--- src/rtl/slant_arb_pkg.sv ---
// slant_arb_pkg
//   Shared types for the slant Y/C memory read arbiter.
//   arb_state_t : arbitration FSM states
//   owner_tag_t : {valid,is_tx} tag carried alongside an issued read
//   STAT_W      : width of the optional grant statistics counters
//   sat_inc     : saturating increment used by the statistics counters
package slant_arb_pkg;

  typedef enum logic {
    ARB_HDMI     = 1'b0,
    ARB_TX_FORCE = 1'b1
  } arb_state_t;

  typedef struct packed {
    logic valid;
    logic is_tx;
  } owner_tag_t;

  localparam int STAT_W = 16;

  function automatic logic [STAT_W-1:0] sat_inc(input logic [STAT_W-1:0] v,
                                                input logic              en);
    if (en && (v != {STAT_W{1'b1}})) begin
      return v + 1'b1;
    end
    return v;
  endfunction

endpackage

--- src/rtl/slant_arb_retpipe.sv ---
// slant_arb_retpipe
//   RD_LAT-deep shift register for read owner tags, so the tag emerges at
//   the tail in the same cycle the memory returns the matching word.
//   Ports:
//     i_clk   clock
//     i_rst_n async active-low clear (drops every in-flight tag)
//     i_tag   tag of the read issued this cycle
//     o_tag   tag of the read whose data is on the memory bus this cycle
module slant_arb_retpipe
  import slant_arb_pkg::*;
#(
  parameter int RD_LAT = 1
) (
  input  logic       i_clk,
  input  logic       i_rst_n,
  input  owner_tag_t i_tag,
  output owner_tag_t o_tag
);

  genvar gi;
  generate
    for (gi = 0; gi < RD_LAT; gi++) begin : g_stage
      owner_tag_t r_q;
      if (gi == 0) begin : g_head
        always_ff @(posedge i_clk or negedge i_rst_n) begin
          if (!i_rst_n) r_q <= '0;
          else          r_q <= i_tag;
        end
      end else begin : g_body
        always_ff @(posedge i_clk or negedge i_rst_n) begin
          if (!i_rst_n) r_q <= '0;
          else          r_q <= g_stage[gi-1].r_q;
        end
      end
    end
  endgenerate

  assign o_tag = g_stage[RD_LAT-1].r_q;

endmodule

--- src/rtl/slant_rd_arbiter.sv ---
// slant_rd_arbiter
//   Shares the single read port of the 4-bank slant Y/C memory between the
//   HDMI scan-out reader (priority) and the radio transmit reader, which is
//   guaranteed a slot after STARVE_MAX consecutive lost cycles. Each issued
//   read is tagged and the returned word is routed to its requester.
//   Ports:
//     Cclk, rstn                       clock, async active-low reset
//     mem_block                        write side owns the port; no grant
//     hdmi_req/addr -> hdmi_gnt        HDMI request / accept
//     hdmi_rvalid, hdmi_rdata          HDMI return
//     tx_req/addr   -> tx_gnt          transmit request / accept
//     tx_rvalid, tx_rdata              transmit return
//     mem_re, mem_addr, mem_rdata      memory read port
//   Optional build macro ARB_STATS_EN adds stat_clr, stat_hdmi, stat_tx,
//   stat_force (saturating grant counters).
module slant_rd_arbiter
  import slant_arb_pkg::*;
#(
  parameter int ADDR_W     = 17,
  parameter int DATA_W     = 20,
  parameter int RD_LAT     = 1,
  parameter int STARVE_MAX = 8
) (
  input  logic              Cclk,
  input  logic              rstn,
  input  logic              mem_block,
  input  logic              hdmi_req,
  input  logic [ADDR_W-1:0] hdmi_addr,
  output logic              hdmi_gnt,
  output logic              hdmi_rvalid,
  output logic [DATA_W-1:0] hdmi_rdata,
  input  logic              tx_req,
  input  logic [ADDR_W-1:0] tx_addr,
  output logic              tx_gnt,
  output logic              tx_rvalid,
  output logic [DATA_W-1:0] tx_rdata,
  output logic              mem_re,
  output logic [ADDR_W-1:0] mem_addr,
  input  logic [DATA_W-1:0] mem_rdata
`ifdef ARB_STATS_EN
  ,
  input  logic              stat_clr,
  output logic [STAT_W-1:0] stat_hdmi,
  output logic [STAT_W-1:0] stat_tx,
  output logic [STAT_W-1:0] stat_force
`endif
);

  localparam logic [7:0] LP_MAX = 8'(STARVE_MAX);

  arb_state_t        r_state;
  arb_state_t        w_state_next;
  logic [7:0]        r_starve_cnt;
  logic [7:0]        w_starve_next;
  logic              w_hdmi_gnt;
  logic              w_tx_gnt;
  owner_tag_t        w_tag;
  owner_tag_t        w_tail;
  logic [DATA_W-1:0] r_hdmi_hold;
  logic [DATA_W-1:0] r_tx_hold;

  always_ff @(posedge Cclk or negedge rstn) begin
    if (!rstn) begin
      r_state      <= ARB_HDMI;
      r_starve_cnt <= '0;
    end else begin
      r_state      <= w_state_next;
      r_starve_cnt <= w_starve_next;
    end
  end

  always_comb begin
    w_hdmi_gnt    = 1'b0;
    w_tx_gnt      = 1'b0;
    w_state_next  = r_state;
    w_starve_next = r_starve_cnt;
    case (r_state)
      ARB_HDMI: begin
        if (!mem_block) begin
          if (hdmi_req)    w_hdmi_gnt = 1'b1;
          else if (tx_req) w_tx_gnt   = 1'b1;
          if (w_tx_gnt)
            w_starve_next = '0;
          else if (tx_req && (r_starve_cnt != LP_MAX))
            w_starve_next = r_starve_cnt + 8'd1;
        end
        // Switch on the cycle the count reaches the limit so the forced slot
        // follows exactly STARVE_MAX lost cycles.
        if (w_starve_next == LP_MAX) w_state_next = ARB_TX_FORCE;
      end
      ARB_TX_FORCE: begin
        // A blocked port freezes the force; otherwise leave after one cycle
        // whether or not TX still wants the slot.
        if (!mem_block) begin
          w_tx_gnt      = tx_req;
          w_state_next  = ARB_HDMI;
          w_starve_next = '0;
        end
      end
      default: begin
        w_state_next  = ARB_HDMI;
        w_starve_next = '0;
      end
    endcase
  end

  assign hdmi_gnt = w_hdmi_gnt;
  assign tx_gnt   = w_tx_gnt;
  assign mem_re   = w_hdmi_gnt | w_tx_gnt;
  assign mem_addr = w_tx_gnt ? tx_addr : hdmi_addr;

  assign w_tag.valid = w_hdmi_gnt | w_tx_gnt;
  assign w_tag.is_tx = w_tx_gnt;

  slant_arb_retpipe #(
    .RD_LAT (RD_LAT)
  ) u_retpipe (
    .i_clk   (Cclk),
    .i_rst_n (rstn),
    .i_tag   (w_tag),
    .o_tag   (w_tail)
  );

  assign hdmi_rvalid = w_tail.valid & ~w_tail.is_tx;
  assign tx_rvalid   = w_tail.valid &  w_tail.is_tx;

  // Pass the bus word through on the owner's return cycle; the hold
  // registers keep each side's last word between returns.
  always_ff @(posedge Cclk or negedge rstn) begin
    if (!rstn) begin
      r_hdmi_hold <= '0;
      r_tx_hold   <= '0;
    end else begin
      if (hdmi_rvalid) r_hdmi_hold <= mem_rdata;
      if (tx_rvalid)   r_tx_hold   <= mem_rdata;
    end
  end

  assign hdmi_rdata = hdmi_rvalid ? mem_rdata : r_hdmi_hold;
  assign tx_rdata   = tx_rvalid   ? mem_rdata : r_tx_hold;

`ifdef ARB_STATS_EN
  logic [STAT_W-1:0] r_stat_hdmi;
  logic [STAT_W-1:0] r_stat_tx;
  logic [STAT_W-1:0] r_stat_force;

  always_ff @(posedge Cclk or negedge rstn) begin
    if (!rstn) begin
      r_stat_hdmi  <= '0;
      r_stat_tx    <= '0;
      r_stat_force <= '0;
    end else if (stat_clr) begin
      r_stat_hdmi  <= '0;
      r_stat_tx    <= '0;
      r_stat_force <= '0;
    end else begin
      r_stat_hdmi  <= sat_inc(r_stat_hdmi, w_hdmi_gnt);
      r_stat_tx    <= sat_inc(r_stat_tx, w_tx_gnt);
      r_stat_force <= sat_inc(r_stat_force, w_tx_gnt && (r_state == ARB_TX_FORCE));
    end
  end

  assign stat_hdmi  = r_stat_hdmi;
  assign stat_tx    = r_stat_tx;
  assign stat_force = r_stat_force;
`endif

endmodule

--- config.mk ---
export PLATFORM = ihp-sg13g2
export DESIGN_NAME = slant_rd_arbiter
export DESIGN_NICKNAME = d
export VERILOG_FILES = /design/src/rtl/slant_arb_pkg.sv /design/src/rtl/slant_arb_retpipe.sv /design/src/rtl/slant_rd_arbiter.sv
export SDC_FILE = /design/constraint.sdc
export NUM_CORES = 1
export LEC_CHECK = 0
export ABC_AREA = 1
export BUFFER_PORTS_ARGS = -buffer_cell sg13g2_buf_4
export CORE_MARGIN = 22
export CORE_UTILIZATION = 35
export DETAILED_ROUTE_END_ITERATION = 16
export GPL_ROUTABILITY_DRIVEN = 0
export PLACE_DENSITY = 0.63
export SETUP_SLACK_MARGIN = 0.05
export SLEW_MARGIN = 20
export SYNTH_ARGS = -nofsm -noshare
export SYNTH_HDL_FRONTEND = slang
export SYNTH_SLANG_ARGS = --single-unit
--- constraint.sdc ---
create_clock -name Cclk -period 1.2 [get_ports Cclk]
set_input_delay 0 -clock Cclk [delete_from_list [all_inputs] [get_ports Cclk]]
set_output_delay 0 -clock Cclk [all_outputs]
set_load 0.02 [all_outputs]
==> results.ini <==
[grt]
antenna_found_initial=0
grt.overflow.total=0
grt_pass1_vias=2319
grt_pass1_wl_microns=16500
grt_max_degree=9
track_usage_pct=6.44

[finish]
num_antenna_cells=0
syn2layout_area_growth_pct=61.4
fin_nets=492
utilization_pct=58.8
final_layout_size_suffix_gt1_share_pct=37.2

[timing]
rsz0062_at_grt=yes
slew_headroom_pct=91.2
period_needed_ns=1.19
setup_viol=0
tightest_slew_ns=0.220
fmax_mhz=839
fin_worst_skew_ns=0.00425
hold_viol=0
slew_violations=0
drv_fanout=0
fin_crit_sh_pct=99.4
hold_ws_ns=0.0808

[worst_setup_path]
worstSetupStartpointType=flip-flop
crit_buf_inv=1
slowest_stage=dfrbpq_2
crit_path_max_fanout=4
cp_cell_sequence=nand3_1 -> nor3_2 -> buf_1 -> nand3_1 -> a21oi_1 -> a21oi_1 -> nor2_1 -> nand2_1 -> nand2_1
max_stage_delay_ns=0.20
endpoint_kind=flip-flop
cp.required_ns=1.31
critPathKind=flip-flop to flip-flop
critPathTopFamily=simple AND/OR/NAND/NOR gates
worst_ep_arrival_time_ns=1.30

[logic_synthesis]
netlist_instances=252
yosys_warnings=1
synthFlopType=dfrbpq_1
yosysTopAreaCell=dfrbpq_1
ys_seq_area_share_pct=58.9
syn_avg_cell_area_sq_um=16.8
synth_cell_type_count=18
yosysMostFrequentCell=dfrbpq_1
synthTopCellsByArea=dfrbpq_1 59%, nand2_1 7.5%, mux2_1 7.3%
synthTopCellsByCount=51 x dfrbpq_1, 44 x nand2_1, 33 x inv_1
ys_seq_elements=51
syn_area_sq_mm=0.00424
synth_top_cell_area_share_pct=58.9
syn-num-nets=311

[clock_tree]
cts_tree=done
clk_latency_ns=0.24
clock_path_buffers=2
cts_htree_levels=3
cts_buffers=9
cts.sinks=51
clk_pin_slew_ns=0.05
clock_tree.root_cell=buf_4

[detailed_routing]
first_pass_iters=4
drt-total-wl_microns=11300
viasPerCell=5.12
route.detailed.drc=0
wire_per_inst_microns=25.9
drt_iter0_markers=81
drtAntennaViolNets=0
num_vias=2232

[die]
die_h_microns=154
io_pins=121
die_w_microns=154
placementRows=28
die_area_sq_mm=0.0237
core-area_sq_mm=0.0116
nWellTaps=0
initial_core_util_pct=36.5

[worst_hold_path]
worstHoldPathType=input port to flip-flop

[power]
power_uw=5250
cellPowerDensity_mw_per_mm2=767
power.leakage_uw=0.359
vdd_drop_max_uv=9720

[outcome]
status=completed

[placed_design]
io_buffers=120
dp_hpwl_microns=9150

[job]
drv_cap=0

## repair_timing
item	CTS	global route
hold endpoints to repair	40	0
hold buffers	23	0
gates resized for setup	6	24
setup buffers	1	10
setup endpoints to repair	26	43
pin swaps	1	8
## sequential cells by signal, summed over array words and instances (netlist names)
name and flops:
r_state 1, r_hdmi_hold 20, u_retpipe.o_tag 2, r_tx_hold 20, r_starve_cnt 8
## final timing paths
path,start,depth (start not counted),slack (ns),to
setup / recovery,r_starve_cnt[0]$_DFFE_PN0P_,9,0.008,r_state$_DFF_PN0_
hold / removal,mem_block,3,0.08,r_state$_DFF_PN0_
max in group asynchronous,rstn,4,0.46,r_hdmi_hold[14]$_DFF_PN0_
setup reg to reg,r_starve_cnt[0]$_DFFE_PN0P_,9,0.008,r_state$_DFF_PN0_
hold reg to reg,r_starve_cnt[6]$_DFFE_PN0P_,2,0.30,r_starve_cnt[6]$_DFFE_PN0P_
min in group asynchronous,rstn,2,0.34,r_hdmi_hold[11]$_DFF_PN0_
## layout by cell type, fill, tap and decap left out, types with 2 or more instances in the layout
| cell type | instances |
|---|---|
| buf_1 | 24 |
| a21oi_2 | 9 |
| buf_2 | 7 |
| nand2b_1 | 2 |
| nand3_1 | 5 |
| nor3_1 | 2 |
| a21oi_1 | 14 |
| nor2_2 | 2 |
| inv_2 | 2 |
| o21ai_1 | 29 |
| xnor2_1 | 4 |
| buf_4 | 136 |
| dlygate4sd3_1 | 23 |
| dfrbpq_1 | 50 |
| mux2_1 | 17 |
| inv_1 | 37 |
| nand2_1 | 41 |
| nor2_1 | 25 |
| nand2_2 | 3 |
## cell families (layout without fill, tap and decap cells)
family,after synthesis,in the layout,share of synthesized area [%]
buffers and inverters,45,229,6.33
AOI/OAI and AO/OA,52,52,11.1
xor gates and xnor gates,4,4,1.37
muxes,17,17,7.27
DFF,51,51,58.9
and+or+nand+nor,83,83,15.0
## area by class of cell
type,count,area (sq um)
Fill cell,613,4790
Sequential cell,51,2500
Timing Repair Buffer,181,2460
Multi-Input combinational cell,156,1540
Inverter,34,189
Clock buffer,9,131
Clock inverter,5,27.2
## per-stage QoR
| stage | TNS (ns) | area [sq um] | worst slack (ns) | cells |
|---|---|---|---|---|
| after floorplan | 0 | 4240 | 0.115 | 252 |
| after CTS | 0 | 6660 | 0.0541 | 426 |
| after detailed placement | 0 | 6110 | 0.0177 | 388 |
| after global routing | -0.0570 | 6850 | -0.0570 | 436 |
| final | 0 | 6850 | 0.00775 | 436 |
| after global placement | 0 | 6110 | 0.0708 | 388 |
## per-layer routing
metal	vias to the layer above	track usage (%)	routed length (microns)
Metal1	1217	-	-
Metal5	-	0	0
Metal2	986	15.2	5620
Metal4	0	0	141
Metal3	29	11.0	5530
## power breakdown
part / switching (uW) / total [uW] / internal, uW
combinational: 832 / 1630 / 799
clock: 369 / 658 / 289
sequential: 102 / 2960 / 2860
total: 1300 / 5250 / 3950
## worst min-delay path: stages
cell,delay (ns)
buf_4,0.07
nand2_1,0.13
nand2_1,0.08
Power figures use the tool's default switching activity.
